### config.mk
export PLATFORM = asap7
export DESIGN_NAME = kbd_rx
export DESIGN_NICKNAME = d
export VERILOG_FILES = /design/src/rtl/kbd_rx_pkg.sv /design/src/rtl/kbd_rx_fifo.sv /design/src/rtl/kbd_rx.sv
export SDC_FILE = /design/constraint.sdc
export NUM_CORES = 1
export LEC_CHECK = 0
export ABC_CLOCK_PERIOD_IN_PS = 429
export BUFFER_PORTS_ARGS = -buffer_cell BUFx2_ASAP7_75t_R
export CORE_MARGIN = 1.5
export CORE_UTILIZATION = 40
export CORNER = BC
export CTS_BUF_LIST = BUFx4_ASAP7_75t_R
export CTS_CLUSTER_DIAMETER = 20
export CTS_CLUSTER_SIZE = 16
export DETAILED_ROUTE_END_ITERATION = 8
export GPL_ROUTABILITY_DRIVEN = 0
export PLACE_DENSITY_LB_ADDON = 0.1
export SYNTH_ARGS = -nofsm -noshare
export SYNTH_HDL_FRONTEND = slang
export SYNTH_SLANG_ARGS = --single-unit
### constraint.sdc
# times in ps, capacitances in fF
create_clock -name clock -period 429 [get_ports clock]
set_input_delay 21.45 -clock clock [delete_from_list [all_inputs] [get_ports clock]]
set_output_delay 21.45 -clock clock [all_outputs]
set_load 2 [all_outputs]
### src/rtl/kbd_rx_pkg.sv
// Shared definitions for the keyboard serial receiver.
//   - Default timing and buffer parameters
//   - Frame constants (8N1)
//   - Receiver FSM state encoding
package kbd_rx_pkg;

    // Default clock cycles per serial bit (must be even and >= 4).
    localparam int unsigned DEF_CLKS_PER_BIT = 16;
    // Default receive buffer depth (must be a power of two and >= 2).
    localparam int unsigned DEF_FIFO_DEPTH   = 8;
    // Data bits per frame.
    localparam int unsigned DATA_BITS        = 8;

    typedef logic [DATA_BITS-1:0] kbd_byte_t;

    typedef enum logic [1:0] {
        StIdle  = 2'd0,
        StStart = 2'd1,
        StData  = 2'd2,
        StStop  = 2'd3
    } rx_state_e;

endpackage

### src/rtl/kbd_rx_fifo.sv
// byte_fifo: synchronous first-word-fall-through byte buffer.
// Ports:
//   i_clk, i_rst_n  clock / asynchronous active-low reset
//   i_push, i_data  write strobe and byte
//   i_pop           read strobe (ignored when empty)
//   o_data          byte at the head (raw memory read)
//   o_full, o_empty occupancy flags
//   o_count         number of stored entries, log2(DEPTH)+1 bits
// A push while full is accepted only when a pop happens in the same cycle.
module byte_fifo
    import kbd_rx_pkg::*;
#(
    parameter int unsigned DEPTH = DEF_FIFO_DEPTH,
    localparam int unsigned AW   = $clog2(DEPTH)
) (
    input  logic            i_clk,
    input  logic            i_rst_n,
    input  logic            i_push,
    input  logic [7:0]      i_data,
    input  logic            i_pop,
    output logic [7:0]      o_data,
    output logic            o_full,
    output logic            o_empty,
    output logic [AW:0]     o_count
);

    localparam logic [AW:0] FULL_COUNT = (AW + 1)'(DEPTH);

    logic [7:0]    r_mem [DEPTH];
    logic [AW-1:0] r_wr_ptr;
    logic [AW-1:0] r_rd_ptr;
    logic [AW:0]   r_count;

    logic w_do_pop;
    logic w_do_push;

    assign o_full   = (r_count == FULL_COUNT);
    assign o_empty  = (r_count == '0);
    assign o_count  = r_count;
    assign o_data   = r_mem[r_rd_ptr];

    // A pop on an empty buffer is a no-op; a push into a full buffer only
    // fits if the head leaves in the same cycle.
    assign w_do_pop  = i_pop & ~o_empty;
    assign w_do_push = i_push & (~o_full | w_do_pop);

    always_ff @(posedge i_clk or negedge i_rst_n) begin
        if (!i_rst_n) begin
            for (int i = 0; i < int'(DEPTH); i++) begin
                r_mem[i] <= 8'h00;
            end
        end else if (w_do_push) begin
            r_mem[r_wr_ptr] <= i_data;
        end
    end

    // Pointers are exactly AW bits wide, so they wrap modulo DEPTH.
    always_ff @(posedge i_clk or negedge i_rst_n) begin
        if (!i_rst_n) begin
            r_wr_ptr <= '0;
            r_rd_ptr <= '0;
            r_count  <= '0;
        end else begin
            if (w_do_push) begin
                r_wr_ptr <= r_wr_ptr + 1'b1;
            end
            if (w_do_pop) begin
                r_rd_ptr <= r_rd_ptr + 1'b1;
            end
            unique case ({w_do_push, w_do_pop})
                2'b10:   r_count <= r_count + 1'b1;
                2'b01:   r_count <= r_count - 1'b1;
                default: r_count <= r_count;
            endcase
        end
    end

endmodule

### src/rtl/kbd_rx.sv
// kbd_rx: 8N1 serial keyboard receiver with a byte buffer.
// Ports:
//   clock, reset_n   system clock / asynchronous active-low reset
//   rx               asynchronous serial line, idle high, LSB first
//   read             CPU pop strobe (one cycle per byte)
//   data, valid      head of the receive buffer; data is 0 while empty
//   overflow         sticky: a byte was dropped because the buffer was full
//   framing_error    sticky: a stop bit was sampled low
//   clear_errors     synchronous clear of both sticky flags
module kbd_rx
    import kbd_rx_pkg::*;
#(
    parameter int unsigned CLKS_PER_BIT = DEF_CLKS_PER_BIT,
    parameter int unsigned FIFO_DEPTH   = DEF_FIFO_DEPTH
) (
    input  logic       clock,
    input  logic       reset_n,
    input  logic       rx,
    input  logic       read,
    output logic [7:0] data,
    output logic       valid,
    output logic       overflow,
    output logic       framing_error,
    input  logic       clear_errors
);

    localparam int unsigned TW = $clog2(CLKS_PER_BIT);
    localparam int unsigned BW = $clog2(DATA_BITS);
    localparam int unsigned CW = $clog2(FIFO_DEPTH) + 1;

    localparam logic [TW-1:0] HALF_TICK = TW'(CLKS_PER_BIT / 2 - 1);
    localparam logic [TW-1:0] FULL_TICK = TW'(CLKS_PER_BIT - 1);
    localparam logic [BW-1:0] LAST_BIT  = BW'(DATA_BITS - 1);

    // Synchronizer and edge detector
    logic r_sync1;
    logic r_sync2;
    logic r_rx_prev;
    logic w_rx_s;
    logic w_fall;

    // FSM and datapath
    rx_state_e r_state;
    rx_state_e w_state_next;
    logic [TW-1:0] r_timer;
    logic [BW-1:0] r_bit_cnt;
    kbd_byte_t     r_shift;

    logic w_half_tick;
    logic w_full_tick;
    logic w_timer_clr;
    logic w_shift_en;
    logic w_push;
    logic w_frame_err;

    // Buffer interface
    logic [7:0]    w_fifo_head;
    logic          w_fifo_full;
    logic          w_fifo_empty;
    logic [CW-1:0] w_fifo_count;
    logic          w_drop;

    logic r_overflow;
    logic r_framing_error;

    // ------------------------------------------------------------------
    // Two-flop synchronizer; r_rx_prev holds the previous synchronized
    // value for falling-edge detection. All reset to the idle-line level.
    // ------------------------------------------------------------------
    always_ff @(posedge clock or negedge reset_n) begin
        if (!reset_n) begin
            r_sync1   <= 1'b1;
            r_sync2   <= 1'b1;
            r_rx_prev <= 1'b1;
        end else begin
            r_sync1   <= rx;
            r_sync2   <= r_sync1;
            r_rx_prev <= r_sync2;
        end
    end

    assign w_rx_s = r_sync2;
    // Edge-triggered start: a line held low after a bad frame never restarts.
    assign w_fall = r_rx_prev & ~w_rx_s;

    assign w_half_tick = (r_timer == HALF_TICK);
    assign w_full_tick = (r_timer == FULL_TICK);

    // ------------------------------------------------------------------
    // FSM: state register
    // ------------------------------------------------------------------
    always_ff @(posedge clock or negedge reset_n) begin
        if (!reset_n) begin
            r_state <= StIdle;
        end else begin
            r_state <= w_state_next;
        end
    end

    // ------------------------------------------------------------------
    // FSM: next-state logic
    // ------------------------------------------------------------------
    always_comb begin
        w_state_next = r_state;
        unique case (r_state)
            StIdle: begin
                if (w_fall) begin
                    w_state_next = StStart;
                end
            end
            StStart: begin
                // Mid-bit recheck rejects glitches shorter than half a bit.
                if (w_half_tick) begin
                    w_state_next = w_rx_s ? StIdle : StData;
                end
            end
            StData: begin
                if (w_full_tick && (r_bit_cnt == LAST_BIT)) begin
                    w_state_next = StStop;
                end
            end
            StStop: begin
                if (w_full_tick) begin
                    w_state_next = StIdle;
                end
            end
            default: w_state_next = StIdle;
        endcase
    end

    // ------------------------------------------------------------------
    // FSM: outputs (datapath controls)
    // ------------------------------------------------------------------
    always_comb begin
        w_timer_clr = 1'b0;
        w_shift_en  = 1'b0;
        w_push      = 1'b0;
        w_frame_err = 1'b0;
        unique case (r_state)
            StIdle: begin
                w_timer_clr = 1'b1;
            end
            StStart: begin
                // Restart the timer so data samples land on bit centres.
                w_timer_clr = w_half_tick;
            end
            StData: begin
                w_timer_clr = w_full_tick;
                w_shift_en  = w_full_tick;
            end
            StStop: begin
                w_timer_clr = w_full_tick;
                w_push      = w_full_tick & w_rx_s;
                w_frame_err = w_full_tick & ~w_rx_s;
            end
            default: w_timer_clr = 1'b1;
        endcase
    end

    // ------------------------------------------------------------------
    // Bit timer, bit counter and shift register
    // ------------------------------------------------------------------
    always_ff @(posedge clock or negedge reset_n) begin
        if (!reset_n) begin
            r_timer <= '0;
        end else if (w_timer_clr) begin
            r_timer <= '0;
        end else begin
            r_timer <= r_timer + 1'b1;
        end
    end

    always_ff @(posedge clock or negedge reset_n) begin
        if (!reset_n) begin
            r_bit_cnt <= '0;
        end else if (r_state != StData) begin
            r_bit_cnt <= '0;
        end else if (w_shift_en) begin
            r_bit_cnt <= r_bit_cnt + 1'b1;
        end
    end

    // LSB arrives first, so shift in from the top.
    always_ff @(posedge clock or negedge reset_n) begin
        if (!reset_n) begin
            r_shift <= '0;
        end else if (w_shift_en) begin
            r_shift <= {w_rx_s, r_shift[DATA_BITS-1:1]};
        end
    end

    // ------------------------------------------------------------------
    // Receive buffer
    // ------------------------------------------------------------------
    byte_fifo #(
        .DEPTH (FIFO_DEPTH)
    ) u_fifo (
        .i_clk   (clock),
        .i_rst_n (reset_n),
        .i_push  (w_push),
        .i_data  (r_shift),
        .i_pop   (read),
        .o_data  (w_fifo_head),
        .o_full  (w_fifo_full),
        .o_empty (w_fifo_empty),
        .o_count (w_fifo_count)
    );

    // A simultaneous pop makes room, so only an unpaired push into a full
    // buffer is lost.
    assign w_drop = w_push & w_fifo_full & ~read;

    // ------------------------------------------------------------------
    // Sticky error flags; a new error event wins over clear_errors.
    // ------------------------------------------------------------------
    always_ff @(posedge clock or negedge reset_n) begin
        if (!reset_n) begin
            r_overflow      <= 1'b0;
            r_framing_error <= 1'b0;
        end else begin
            if (w_drop) begin
                r_overflow <= 1'b1;
            end else if (clear_errors) begin
                r_overflow <= 1'b0;
            end
            if (w_frame_err) begin
                r_framing_error <= 1'b1;
            end else if (clear_errors) begin
                r_framing_error <= 1'b0;
            end
        end
    end

    assign valid         = ~w_fifo_empty;
    assign data          = (w_fifo_count != '0) ? w_fifo_head : 8'h00;
    assign overflow      = r_overflow;
    assign framing_error = r_framing_error;

endmodule
### asap7_excerpts/config.mk
# From asap7/config.mk (excerpt)
# The design's config.mk overrides what is set with ?=.
export DONT_USE_CELLS          = *x1p*_ASAP7* *xp*_ASAP7*
export DONT_USE_CELLS          += SDF* ICG*
export PLACE_DENSITY ?= 0.60
export MIN_ROUTING_LAYER       ?= M2
export MIN_CLK_ROUTING_LAYER   ?= M4
export MAX_ROUTING_LAYER       ?= M7
### asap7_excerpts/tech.lef
# From asap7/lef/asap7_tech_1x_201209.lef (excerpt)
LAYER M1
  TYPE ROUTING ;
  DIRECTION VERTICAL ;
  PITCH 0.036 ;
  WIDTH 0.018 ;
END M1
LAYER M2
  TYPE ROUTING ;
  DIRECTION HORIZONTAL ;
  WIDTH 0.018 ;
  PITCH 0.045 0.036 ;
END M2
LAYER M3
  TYPE ROUTING ;
  DIRECTION VERTICAL ;
  PITCH 0.036 ;
  WIDTH 0.018 ;
END M3
LAYER M4
  TYPE ROUTING ;
  DIRECTION HORIZONTAL ;
  PITCH 0.048 ;
  WIDTH 0.024 ;
END M4
LAYER M5
  TYPE ROUTING ;
  DIRECTION VERTICAL ;
  PITCH 0.048 ;
  WIDTH 0.024 ;
END M5
LAYER M6
  TYPE ROUTING ;
  DIRECTION HORIZONTAL ;
  PITCH 0.064 ;
  WIDTH 0.032 ;
END M6
LAYER M7
  TYPE ROUTING ;
  DIRECTION VERTICAL ;
  PITCH 0.064 ;
  WIDTH 0.032 ;
  TYPE ROUTING ;
  DIRECTION VERTICAL ;
END M7
# From asap7/lef/asap7sc7p5t_28_R_1x_220121a.lef (excerpt)
SITE asap7sc7p5t
  CLASS CORE ;
  SIZE 0.054 BY 0.270 ;
END asap7sc7p5t
### asap7_excerpts/setRC.tcl
# From asap7/setRC.tcl (excerpt)
# Resistance in kohm and capacitance in fF, per um of wire. Final timing uses extracted values instead.
set_layer_rc -layer M2 -resistance 4.62311E-02 -capacitance 1.84542E-01
set_layer_rc -layer M3 -resistance 3.63251E-02 -capacitance 1.53955E-01
set_layer_rc -layer M4 -resistance 2.03083E-02 -capacitance 1.89434E-01
set_layer_rc -layer M5 -resistance 1.93005E-02 -capacitance 1.71593E-01
set_layer_rc -layer M6 -resistance 1.18619E-02 -capacitance 1.76146E-01
set_layer_rc -layer M7 -resistance 1.25311E-02 -capacitance 1.47030E-01
set_wire_rc -signal -resistance 3.23151E-02 -capacitance 1.73323E-01
set_wire_rc -clock -resistance 5.13971E-02 -capacitance 1.44549E-01
### asap7_excerpts/cells.lib
/* Parts of the Liberty data used for synthesis and timing (excerpt, values as in the source). It
   holds, for a selection of cell families, the type with the most total area after synthesis of run
   1. It also covers part of the worst setup path after layout of run 1. Delay tables are given for
   some arcs of that path. The other tables are samples, cut to their first index points. All files
   have the units and conditions of the first. Everything else is left out. */
/* asap7/lib/NLDM/asap7sc7p5t_AO_RVT_FF_nldm_211120.lib.gz */
library (asap7sc7p5t_AO_RVT_FF_nldm_211120) {
  delay_model : table_lookup;
  capacitive_load_unit (1,ff);
  leakage_power_unit : "1pW";
  time_unit : "1ps";
  voltage_unit : "1V";
  nom_temperature : 0;
  nom_voltage : 0.77;
  operating_conditions (PVT_0P77V_0C) {
    process : 1;
    temperature : 0;
    voltage : 0.77;
  }
  cell (AOI21x1_ASAP7_75t_R) {
    area : 0.11664;
    leakage_power () {
      value : 80.7926;
    }
    pin (Y) {
      direction : output;
      function : "(!A1 * !B) + (!A2 * !B)";
      max_capacitance : 23.04;
    }
    pin (A1) {
      direction : input;
      capacitance : 1.23979;
      rise_capacitance : 1.22328;
      fall_capacitance : 1.23979;
    }
    pin (A2) {
      direction : input;
      capacitance : 1.08977;
      rise_capacitance : 1.08884;
      fall_capacitance : 1.08977;
    }
    pin (B) {
      direction : input;
      capacitance : 1.24162;
      rise_capacitance : 1.24162;
      fall_capacitance : 1.23913;
    }
  }
}
/* asap7/lib/NLDM/asap7sc7p5t_INVBUF_RVT_FF_nldm_220122.lib.gz */
library (asap7sc7p5t_INVBUF_RVT_FF_nldm_211120) {
  lu_table_template (delay_template_7x7_x1) {
    variable_1 : input_net_transition;
    variable_2 : total_output_net_capacitance;
  }
  cell (BUFx3_ASAP7_75t_R) {
    area : 0.08748;
    pin (Y) {
      direction : output;
      function : "A";
      max_capacitance : 92.16;
      timing () {
        related_pin : "A";
        timing_sense : positive_unate;
        timing_type : combinational;
        cell_rise (delay_template_7x7_x1) {
          index_1 ("5, 10, 20, 40, 80, 160, 320");
          index_2 ("1.44, 2.88, 5.76, 11.52, 23.04, 46.08, 92.16");
          values ( \
            "11.5991, 13.2707, 16.1685, 21.4832, 31.7658, 52.1587, 92.8633", \
            "13.1278, 14.7776, 17.6644, 22.9715, 33.2555, 53.6453, 94.3518", \
            "15.8255, 17.495, 20.3944, 25.6585, 35.9459, 56.3511, 97.0527", \
            "19.397, 21.1285, 24.0605, 29.4169, 39.6587, 60.0748, 100.767", \
            "24.01, 25.8579, 28.8689, 34.2457, 44.549, 64.9698, 105.804", \
            "29.7434, 31.8028, 35.0564, 40.4207, 50.6544, 71.1613, 111.883", \
            "36.184, 38.5544, 42.1955, 48.0169, 58.3653, 78.6883, 119.356" \
          );
        }
      }
    }
    pin (A) {
      direction : input;
      capacitance : 0.693513;
      rise_capacitance : 0.693366;
      fall_capacitance : 0.693513;
    }
  }
}
/* asap7/lib/NLDM/asap7sc7p5t_OA_RVT_FF_nldm_211120.lib.gz */
library (asap7sc7p5t_OA_RVT_FF_nldm_211120) {
  cell (OA21x2_ASAP7_75t_R) {
    area : 0.10206;
    leakage_power () {
      value : 118.393;
    }
    pin (Y) {
      direction : output;
      function : "(A1 * B) + (A2 * B)";
      max_capacitance : 92.16;
    }
    pin (A1) {
      direction : input;
      capacitance : 0.618357;
      rise_capacitance : 0.61012;
      fall_capacitance : 0.618357;
    }
    pin (A2) {
      direction : input;
      capacitance : 0.64849;
      rise_capacitance : 0.64849;
      fall_capacitance : 0.648421;
    }
    pin (B) {
      direction : input;
      capacitance : 0.636321;
      rise_capacitance : 0.636321;
      fall_capacitance : 0.629252;
    }
  }
}
/* asap7/lib/NLDM/asap7sc7p5t_SIMPLE_RVT_FF_nldm_211120.lib.gz */
library (asap7sc7p5t_SIMPLE_RVT_FF_nldm_250407) {
  lu_table_template (delay_template_7x7) {
    variable_1 : input_net_transition;
    variable_2 : total_output_net_capacitance;
  }
  cell (NAND2x1_ASAP7_75t_R) {
    area : 0.08748;
    cell_leakage_power : 73.0228;
    leakage_power () {
      value : 73.0228;
    }
    pin (Y) {
      direction : output;
      function : "(!A) + (!B)";
      max_capacitance : 46.08;
      timing () {
        related_pin : "B";
        timing_sense : negative_unate;
        timing_type : combinational;
        cell_fall (delay_template_7x7) {
          index_1 ("5, 10, 20, 40, 80, 160, 320");
          index_2 ("0.72, 1.44, 2.88, 5.76, 11.52, 23.04, 46.08");
          values ( \
            "5.07962, 6.60964, 9.56679, 15.401, 26.994, 50.1675, 96.4414", \
            "6.2146, 8.04685, 11.0664, 16.9149, 28.5445, 51.6913, 98.0291", \
            "7.52647, 9.95867, 13.8238, 19.9753, 31.6101, 54.7895, 101.113", \
            "9.01385, 12.2779, 17.3905, 25.3686, 37.7962, 60.9974, 107.375", \
            "10.4924, 14.7092, 21.5665, 32.2384, 48.427, 73.4517, 119.847", \
            "11.2839, 16.9624, 26.0131, 40.2937, 61.8858, 94.5008, 144.766", \
            "10.0819, 17.6799, 29.8127, 48.5209, 77.6413, 121.129, 186.739" \
          );
        }
      }
    }
    pin (A) {
      direction : input;
      capacitance : 1.07898;
      rise_capacitance : 1.07898;
      fall_capacitance : 1.04531;
    }
    pin (B) {
      direction : input;
      capacitance : 1.08055;
      rise_capacitance : 1.07894;
      fall_capacitance : 1.08055;
    }
  }
  cell (OR3x1_ASAP7_75t_R) {
    area : 0.08748;
    cell_leakage_power : 72.8067;
    leakage_power () {
      value : 72.8067;
    }
    pin (Y) {
      direction : output;
      function : "(A) + (B) + (C)";
      max_capacitance : 46.08;
      timing () {
        related_pin : "C";
        timing_sense : positive_unate;
        timing_type : combinational;
        cell_fall (delay_template_7x7) {
          index_1 ("5, 10, 20, 40, 80, 160, 320");
          index_2 ("0.72, 1.44, 2.88, 5.76, 11.52, 23.04, 46.08");
          values ( \
            "19.7481, 22.3152, 26.5745, 33.9556, 47.627, 74.3527, 127.546", \
            "20.6325, 23.1986, 27.4568, 34.8433, 48.5186, 75.2448, 128.466", \
            "22.3352, 24.8895, 29.1497, 36.5426, 50.231, 76.9363, 130.167", \
            "24.8863, 27.5249, 31.9081, 39.4055, 53.1461, 79.8719, 133.097", \
            "28.8688, 31.6153, 36.1276, 43.787, 57.6517, 84.5071, 137.781", \
            "35.5537, 38.5003, 43.2339, 51.0964, 65.1403, 92.0723, 145.468", \
            "46.9844, 50.262, 55.4162, 63.687, 78.1133, 105.19, 158.615" \
          );
        }
      }
    }
    pin (A) {
      direction : input;
      capacitance : 0.653695;
      rise_capacitance : 0.653695;
      fall_capacitance : 0.652467;
    }
    pin (B) {
      direction : input;
      capacitance : 0.613187;
      rise_capacitance : 0.60146;
      fall_capacitance : 0.613187;
    }
    pin (C) {
      direction : input;
      capacitance : 0.646268;
      rise_capacitance : 0.633163;
      fall_capacitance : 0.646268;
    }
  }
}
/* asap7/lib/NLDM/asap7sc7p5t_SEQ_RVT_FF_nldm_220123.lib */
library (asap7sc7p5t_SEQ_RVT_FF_nldm_220123) {
  power_lut_template (passive_power_template_7x1) {
    variable_1 : input_transition_time;
  }
  cell (DFFASRHQNx1_ASAP7_75t_R) {
    area : 0.37908;
    leakage_power () {
      value : 190.671;
    }
    pin (QN) {
      direction : output;
      function : "IQN";
      max_capacitance : 46.08;
    }
    pin (CLK) {
      direction : input;
      capacitance : 0.503152;
      rise_capacitance : 0.503152;
      fall_capacitance : 0.502958;
      internal_power () {
        when : "(!D * !RESETN * !SETN * !QN)";
        rise_power (passive_power_template_7x1) {
          index_1 ("5, 10, 20");
          values ( \
            "0.3345, 0.32966, 0.324972" \
          );
        }
      }
    }
    pin (D) {
      direction : input;
      capacitance : 0.623429;
      rise_capacitance : 0.623429;
      fall_capacitance : 0.620511;
    }
    pin (RESETN) {
      direction : input;
      capacitance : 0.802909;
      rise_capacitance : 0.802909;
      fall_capacitance : 0.800303;
    }
    pin (SETN) {
      direction : input;
      capacitance : 1.16446;
      rise_capacitance : 1.16211;
      fall_capacitance : 1.16446;
    }
    ff (IQN,IQNN) {
      clear : "!SETN";
      clocked_on : "CLK";
      next_state : "!D";
      preset : "!RESETN";
    }
  }
}
== Use of the excerpt's cells after synthesis of run 1 ==
{| class="wikitable"
|+ Cells by type
! cell type !! number !! area of all instances (µm²)
|-
| DFFASRHQNx1 || 96 || 36.392
|-
| OA21x2 || 72 || 7.348
|-
| AOI21x1 || 37 || 4.316
|-
| NAND2x1 || 39 || 3.412
|-
| OR3x1 || 36 || 3.149
|-
| BUFx3 || 8 || 0.700
|-
| other types (23) || 220 || 19.129
|-
| total || 508 || 74.445
|}

== Cell delays on the worst setup path of the routed design of run 1 ==
With extracted wires. A load is pins plus wire; the timer also models wire resistance, so a delay can differ from the table's value at that load.

* Path kind: register to output
* Clock arrival at the launching flip-flop: 48.7 ps

{| class="wikitable"
|+ Arc by arc
! cell type !! pins !! transitions !! wire delay to the input (ps) !! input transition (ps) !! fanout !! load capacitance (fF) !! arc delay (ps)
|-
| DFFASRHQNx1 || CLK to QN || rise to rise || 0.0 || 21.4 || 12 || 10.58 || 73.6
|-
| BUFx3 || A to Y || rise to rise || 1.9 || 74.8 || 35 || 33.98 || 47.7
|-
| NAND2x1 || B to Y || rise to fall || 11.2 || 85.3 || 1 || 1.32 || 14.1
|-
| OA211x2 || C to Y || fall to fall || 0.2 || 21.6 || 1 || 0.96 || 31.5
|-
| OR3x1 || C to Y || fall to fall || 0.1 || 11.3 || 1 || 0.50 || 20.1
|-
| OA211x2 || B to Y || fall to fall || 0.0 || 8.3 || 1 || 1.25 || 26.2
|-
| BUFx2 || A to Y || fall to fall || 0.2 || 10.8 || 1 || 2.28 || 16.4
|}

* Arrival: 292.1 ps
* Data required time: 407.5 ps
* Setup slack: 115.5 ps

==> impl_metrics.yaml, run 1 <==
run_status:
  outcome: "finished, final reports clean"
final_layout:
  antennaDiodeCount: 0
  final_cell_mix: "DFFASRHQNx1, TIEHIx1, OA21x2"
  syn2layout_area_growth_pct: 10.30
  multi_input_area_sq_um: 32.25
  final_cell_count_no_fill: 707
  drive_gt1_frac: 0.2801
  seqCellArea_sq_um: 36.39
  post-route-util: 0.4470
  postLayoutCellArea_sq_um: 82.11
  n_fill_cell: 940
  nNetsFinal: 608
detailed_routing:
  wirelength_um: 1647
  drc: 0
  drt-initial-drc-count: 138
  antenna_left: 0
  viasPerCell: 7.062
  wl_per_cell_um: 2.330
  vias: 4993
  drt-pass1-iter-count: 3
global_routing:
  grt_overflow: 0
  grt_busiest_layer: "M2"
  grt.total_usage: 0.07131
  grt_pass1_wl_um: 2478
  m2_usage: 0.1757
  grt_max_degree: 41
  grt_pass1_vias: 4383
  gr-usage-m3: 0.1429
  use_m4: 0.01326
cts:
  cts.sinks: 96
  cts_buffers: 9
  tritoncts: "built"
  htreeDepth: 3
  cts-hold-fix-buffers: 7
  cts_resized: 0
  clock-root-buffer: "BUFx4"
  clock_latency_ps: 50
  clockBufferDepth: 2
  post-cts-setup-buffers: 0
  path_clk_slew_ps: 23
floorplan:
  die_w_um: 16.64
  io_pins: 16
  start_util: 0.4052
  core-area_sq_um: 183.7
  die_h_um: 16.64
  rows: 50
  dieArea_sq_um: 277.0
sta:
  fin_skew_ps: 3.774
  setup_tns_ps: 0
  max_freq_mhz: 3190
  slew_violations: 0
  fin_ws_ps: 115.5
  hold_slack_ps: 2.002
  maxSlewHeadroom: 0.4264
  worst_pin_slew_ps: 183.5
  post-route-period-util: 0.7308
  rsz0062_at_grt: "false"
  setup_viol: 0
  finalHoldViolCount: 0
  period_needed_ps: 313.5
setup_path:
  cpPeakStageDelay_ps: 74
  critical_path_class: "flip-flop to output port"
  worst_ep_arrival_time_ps: 292
  timing.critical_path.mode_cell: "OA211x2"
  cp.required_ps: 408
  cpMaxStageDelayCell: "DFFASRHQNx1"
  cp-end-kind: "output port"
  critPathLaunchType: "flip-flop"
  critPathMaxFanout: 35
  worstPathCellList: "BUFx3 -> NAND2x1 -> OA211x2 -> OR3x1 -> OA211x2 -> BUFx2"
run:
  maxCapViolCount: 0
synth:
  synth_area_per_cell_sq_um: 0.1465
  ys_seq_area_frac: 0.4888
  netlist_area_sq_um: 74.45
  syn_inst: 508
  yosysWarningCount: 1
  ys_ff_latch: 96
  yosys-top-cells-area: "DFFASRHQNx1, OA21x2, AOI21x1"
  synth.distinct_cells: 29
  synth_largest_area_cell: "DFFASRHQNx1"
  yosysTopAreaCellShare: 0.4888
power_and_ir_drop:
  p_leak_nw: 42.59
  power_density_nw_per_um2: 10780
  irDropWorstVdd_mv: 2.934
  power_uw: 885.1
placed_design:
  dp_hpwl_um: 1120
  placed_area_sq_um: 80.02
  post-place-ws_ps: 146.7
  dp_cells: 684
  io_buffers: 15
worst_hold_path:
  hp-class: "primary input to async pin"
==> cell type report <==
type | count | share of cell area
inverter | 59 | 0.03143
timing repair buffer | 28 | 0.02663
tie | 96 | 0.05114
multi-input combinational | 312 | 0.3928
sequential | 96 | 0.4432
clock buffer | 9 | 0.01119
tap | 100 | 0.03551
clock inverter | 7 | 0.008168
==> critical path, delay by kind of cell, from the launching register on <==
kind	cells	cell delay [ps]
flops	1	74
compound gates	2	58
simple gates	2	34
buf+inv	2	64
==> synth_stat cells <==
| cell | number |
|---|---|
| BUFx6f | 2 |
| XNOR2x2 | 7 |
| DFFASRHQNx1 | 96 |
| AND3x1 | 10 |
| NAND3x1 | 1 |
| OA221x2 | 1 |
| OR2x2 | 3 |
| INVx1 | 59 |
| AND4x1 | 6 |
| AND2x2 | 6 |
| OR5x2 | 1 |
| AO21x1 | 31 |
| OR3x1 | 36 |
| OA211x2 | 32 |
| XOR2x2 | 3 |
| AO211x2 | 1 |
| AOI211x1 | 3 |
| FAx1 | 1 |
| AO32x1 | 1 |
| AO22x1 | 2 |
| NAND2x1 | 39 |
| BUFx2 | 30 |
| OAI21x1 | 4 |
| OR4x1 | 4 |
| TIEHIx1 | 1 |
| OA21x2 | 72 |
| BUFx3 | 8 |
| AOI21x1 | 37 |
| NOR2x1 | 11 |
==> logic make-up (layout without fill, tap and decap cells) <==
logic type               count (synthesis)  in the layout  synth area share
flip-flops                              96             96            0.4888
other                                    1             96         0.0005875
XOR/XNOR                                10             10           0.02154
AO/OA/AOI/OAI                          184            184            0.2679
AND/OR/NAND/NOR                        117            117            0.1410
buffers and inverters                   99            103           0.07736
adder cells (fa/ha/maj)                  1              1          0.002742
==> final timing paths <==
path | cells after the start | to | start | slack [ps]
max in group asynchronous | 3 | u_fifo.r_mem[7] | reset_n | 345
min in group clock | 3 | overflow | read | 3
max reg2reg | 4 | u_fifo.r_mem[49] | u_fifo.o_count[0] | 136
min reg2reg | 1 | r_sync2 | r_sync1 | 32
max | 6 | data[5] | u_fifo.r_rd_ptr[0] | 115
min | 2 | u_fifo.r_mem[21] | reset_n | 2
==> sequential cells by signal, summed over array words and instances, names as in the netlist <==
| register | count |
|---|---|
| framing_error | 1 |
| overflow | 1 |
| r_bit_cnt | 3 |
| r_rx_prev | 1 |
| r_shift | 8 |
| r_state | 2 |
| r_sync1 | 1 |
| r_sync2 | 1 |
| r_timer | 4 |
| u_fifo.o_count | 4 |
| u_fifo.r_mem | 64 |
| u_fifo.r_rd_ptr | 3 |
| u_fifo.r_wr_ptr | 3 |
==> metal layers <==
| metal | up-vias | routed length (um) |
|---|---|---|
| M5 | 0 | 17 |
| M7 | - | 0 |
| M6 | 0 | 0 |
| M4 | 13 | 104 |
| M2 | 2931 | 693 |
| M1 | 1813 | - |
| M3 | 236 | 831 |
==> power by group <==
part,total [mW],switching [mW],internal [mW]
registers,0.307,0.0372,0.270
clock network,0.193,0.130,0.0629
logic,0.386,0.192,0.194
(Power assumes the default switching activity.)
==> run 2, diff against run 1 <==
Settings changed: ABC_CLOCK_PERIOD_IN_PS 429 to 320.
Clock period 429 ps to 320 ps, I/O delays scaled along.
==> impl_metrics.yaml, run 2 (synthesized netlist as in run 1, its figures left out) <==
run_status:
  outcome: "finished, final reports clean"
sta:
  post-route-period-util: 0.9162
  setup_viol: 0
  max_freq_mhz: 3411
  period_needed_ps: 293.2
  fin_skew_ps: 3.277
  finalHoldViolCount: 0
  rsz0062_at_grt: "false"
  maxSlewHeadroom: 0.5301
  fin_ws_ps: 26.81
  worst_pin_slew_ps: 150.4
  setup_tns_ps: 0
  slew_violations: 0
cts:
  tritoncts: "built"
  path_clk_slew_ps: 22
  cts.sinks: 96
  clock-root-buffer: "BUFx4"
  cts_buffers: 9
  htreeDepth: 3
  clockBufferDepth: 2
  clock_latency_ps: 50
final_layout:
  largest_register_ff_count: 64
  final_cell_mix: "DFFASRHQNx1, TIEHIx1, OA21x2"
  nNetsFinal: 612
  reg_top3: "u_fifo.r_mem (64), r_shift (8)"
  drive_gt1_frac: 0.2864
  antennaDiodeCount: 0
  syn2layout_area_growth_pct: 10.71
  top_register: "u_fifo.r_mem"
setup_path:
  critPathLaunchType: "flip-flop"
  worst_ep_arrival_time_ps: 277
  worstPathCellList: "BUFx3 -> INVx2 -> OA211x2 -> AO21x1 -> OA211x2 -> BUFx2"
  rr_worst_depth: 5
  timing.critical_path.mode_cell: "OA211x2"
  critPathMaxFanout: 46
  critical_path_class: "flip-flop to output port"
  cpMaxStageDelayCell: "BUFx3"
  cpPeakStageDelay_ps: 44
  cp-end-kind: "output port"
  cp.required_ps: 304
worst_hold_path:
  hp-class: "primary input to async pin"
floorplan:
  io_pins: 16
  die_h_um: 16.64
  start_util: 0.4052
  dieArea_sq_um: 277.0
  rows: 50
  core-area_sq_um: 183.7
  die_w_um: 16.64
detailed_routing:
  wirelength_um: 1583
  routed-wl-m3_um: 816
  drt-pass1-iter-count: 3
  wl_m4_um: 106
  viasPerCell: 7.060
  vias: 5020
  wl_per_cell_um: 2.226
  drc: 0
  wl_m2_um: 644
  top_layer: "M5"
  antenna_left: 0
  drt-initial-drc-count: 106
run:
  maxCapViolCount: 0
placed_design:
  dp_hpwl_um: 1092
  io_buffers: 15
  post-place-ws_ps: 68.68
global_routing:
  grt.total_usage: 0.06985
  grt_pass1_vias: 4411
  grt_max_degree: 47
  grt_overflow: 0
  grt_pass1_wl_um: 2448
power_and_ir_drop:
  p_leak_nw: 42.90
  power_density_nw_per_um2: 14410
  irDropWorstVdd_mv: 4.757
==> run 2: cell types whose count changed in the layout (fill, tap and decap cells not counted), sizes merged <==
| cell | delta |
|---|---|
| BUF | +8 |
| INV | -4 |
==> run 2: path summary, 6_finish.rpt <==
kind | start | end | slack [ps]
worst max-delay path | u_fifo.r_rd_ptr[0] | data[6] | 27
worst min-delay path | reset_n | u_fifo.r_rd_ptr[2] | 1
worst max register to register | r_state[1] | u_fifo.r_mem[35] | 62
worst min register to register | r_sync1 | r_sync2 | 29
max in group asynchronous | reset_n | u_fifo.r_mem[39] | 232
min in group clock | clear_errors | overflow | 5
==> run 2: report_power, final <==
part           internal (mW)  switching [mW]
Sequential             0.362          0.0426
Combinational          0.261           0.268
Clock                  0.102           0.152
==> run 2: what timing repair did <==
action | in CTS | in global routing
gates resized for setup | 0 | 1
endpoints found under the setup margin | 0 | 6
setup buffers | 0 | 0
hold buffers | 9 | 0
endpoints found under the hold margin | 38 | 0
==> run 2: final cells by class <==
cell class / instances / area, sq um
Clock buffer: 13 / 1.327
Inverter: 59 / 2.595
Tap cell: 100 / 2.916
Timing Repair Buffer: 32 / 2.508
Clock inverter: 3 / 0.2333
Sequential cell: 96 / 36.39
Tie cell: 96 / 4.199
Multi-Input combinational cell: 312 / 32.25
Fill cell: 967 / 101.3
==> run 2: routing by layer <==
| layer | track usage | vias up |
|---|---|---|
| M1 | - | 1821 |
| M2 | 0.1683 | 2966 |
| M3 | 0.1418 | 217 |
| M4 | 0.01549 | 16 |
| M5 | 0.01385 | 0 |
| M6 | 0 | 0 |
| M7 | 0 | - |
==> run 2: worst max-delay path, delay by kind of cell (launching register included) <==
family	cells	cell delay [ps]
DFF	1	42
AOI/OAI and AO/OA	3	81
buffers and inverters	3	89
==> run 2: per-stage QoR <==
stage	hold WS (ps)	area, sq um	instances	util	total power [mW]
finish	1.444	82.42	711	0.4487	1.187
global route	3.796	82.42	711	0.4487	1.230
CTS	2.982	82.41	711	0.4486	1.192
detailed placement	17.41	80.19	686	0.4365	0.9413
global placement	17.15	80.19	686	0.4365	0.9388
floorplan	-9.792	78.60	603	-	0.8482
==> run 3, diff against run 2 <==
Settings changed: CTS_BUF_LIST BUFx4_ASAP7_75t_R to BUFx4_ASAP7_75t_R BUFx8_ASAP7_75t_R.
==> impl_metrics.yaml, run 3 (synthesized netlist as in run 1, its figures left out) <==
sta:
  period_needed_ps: 292.7
  max_freq_mhz: 3417
  fin_ws_ps: 27.33
  rsz0062_at_grt: "false"
  fin_skew_ps: 3.280
  setup_tns_ps: 0
  worst_pin_slew_ps: 147.4
  maxSlewHeadroom: 0.5394
  finalHoldViolCount: 0
  post-route-period-util: 0.9146
  setup_viol: 0
  slew_violations: 0
final_layout:
  postLayoutCellArea_sq_um: 82.54
  drive_gt1_frac: 0.2864
  top_register: "u_fifo.r_mem"
  largest_register_ff_count: 64
  nNetsFinal: 612
  reg_top3: "u_fifo.r_mem (64), r_shift (8)"
  final_cell_count_no_fill: 711
  antennaDiodeCount: 0
  n_fill_cell: 969
  syn2layout_area_growth_pct: 10.87
  multi_input_area_sq_um: 32.25
  seqCellArea_sq_um: 36.39
  final_cell_mix: "DFFASRHQNx1, TIEHIx1, OA21x2"
floorplan:
  die_w_um: 16.64
  core-area_sq_um: 183.7
  rows: 50
  start_util: 0.4052
  die_h_um: 16.64
  io_pins: 16
  dieArea_sq_um: 277.0
power_and_ir_drop:
  p_leak_nw: 43.02
  power_density_nw_per_um2: 14530
  power_mw: 1.199
  irDropWorstVdd_mv: 4.755
setup_path:
  cp.required_ps: 304
  cp-end-kind: "output port"
  worstReg2RegStart: "r_state[1]"
  critPathLaunch: "u_fifo.r_rd_ptr[0]"
  critPathLaunchType: "flip-flop"
  worst_ep_arrival_time_ps: 277
  critPathMaxFanout: 46
  crit_end: "data[6]"
  rrSetupSlack_ps: 63
  rr_worst_depth: 5
  critical_path_class: "flip-flop to output port"
  r2r-end: "u_fifo.r_mem[35]"
cts:
  tritoncts: "built"
  clock-root-buffer: "BUFx4"
  path_clk_slew_ps: 22
  htreeDepth: 3
  cts_buffers: 9
  clock_latency_ps: 50
  clockBufferDepth: 2
  cts.sinks: 96
detailed_routing:
  vias: 5004
  drc: 0
  viasPerCell: 7.038
  drt-pass1-iter-count: 2
  wl_per_cell_um: 2.224
  antenna_left: 0
  wirelength_um: 1581
  drt-initial-drc-count: 86
placed_design:
  post-place-ws_ps: 68.68
  dp_cells: 686
  io_buffers: 15
  dp_hpwl_um: 1092
  placed_area_sq_um: 80.19
global_routing:
  grt_pass1_vias: 4414
  grt_max_degree: 47
  grt_pass1_wl_um: 2449
  grt.total_usage: 0.06990
  grt_overflow: 0
worst_hold_path:
  hp-class: "primary input to async pin"
run_status:
  outcome: "finished, final reports clean"
run:
  maxCapViolCount: 0
[run 3: changes by cell type in the layout (fill, tap and decap cells not counted)]
cell / before / now
BUFx8: 0 / 1
INVx2: 2 / 1
[run 3: power by group]
group | switching, mW | total, mW | internal [mW]
Sequential | 0.0426 | 0.404 | 0.362
Clock | 0.151 | 0.266 | 0.115
Combinational | 0.268 | 0.529 | 0.261
Total | 0.462 | 1.20 | 0.738
[run 3: what timing repair did]
action,CTS,global route
endpoints found under the setup margin,0,6
hold endpoints to repair,38,0
setup buffers,0,0
hold buffers,9,0
resized for setup,0,1
[run 3: layout make-up]
| type | count | share of cell area |
|---|---|---|
| sequential | 96 | 0.4409 |
| multi-input combinational | 312 | 0.3907 |
| tie | 96 | 0.05087 |
| tap | 100 | 0.03533 |
| inverter | 59 | 0.03144 |
| timing repair buffer | 32 | 0.03038 |
| clock buffer | 14 | 0.01819 |
| clock inverter | 2 | 0.002120 |
[run 3: worst min path at each step]
| stage | from | endpoint | depth (start not counted) |
|---|---|---|---|
| 2_1_floorplan | reset_n | r_rx_prev | 0 |
| 3_3_place_gp | rx | r_sync1 | 1 |
| 3_5_place_dp | rx | r_sync1 | 1 |
| 4_1_cts | reset_n | u_fifo.r_mem[1] | 2 |
| 5_1_grt | clear_errors | framing_error | 5 |
| 6_report | reset_n | u_fifo.r_rd_ptr[2] | 2 |
[run 3: worst max-delay path, stage by stage (launching register included)]
cell and delay, ps:
DFFASRHQNx1 42, BUFx3 44, INVx2 29, OA211x2 38, AO21x1 18, OA211x2 25, BUFx2 17
[run 3: per-layer routing]
layer / vias to the layer above / wire length [um] / track usage / part of all wire
M4: 14 / 110 / 0.01549 / 0.070
M1: 1821 / - / - / -
M3: 224 / 815 / 0.1420 / 0.52
M5: 0 / 14 / 0.01385 / 0.0089
M6: 0 / 0 / 0 / 0
M2: 2945 / 641 / 0.1683 / 0.41
M7: - / 0 / 0 / 0
[run 3: per-stage QoR]
| stage | utilization | hold slack, ps |
|---|---|---|
| global placement | 0.4365 | 17.15 |
| detailed placement | 0.4365 | 17.41 |
| CTS | 0.4492 | 2.982 |
| floorplan | - | -9.792 |
| global route | 0.4493 | 3.541 |
| finish | 0.4493 | 1.381 |
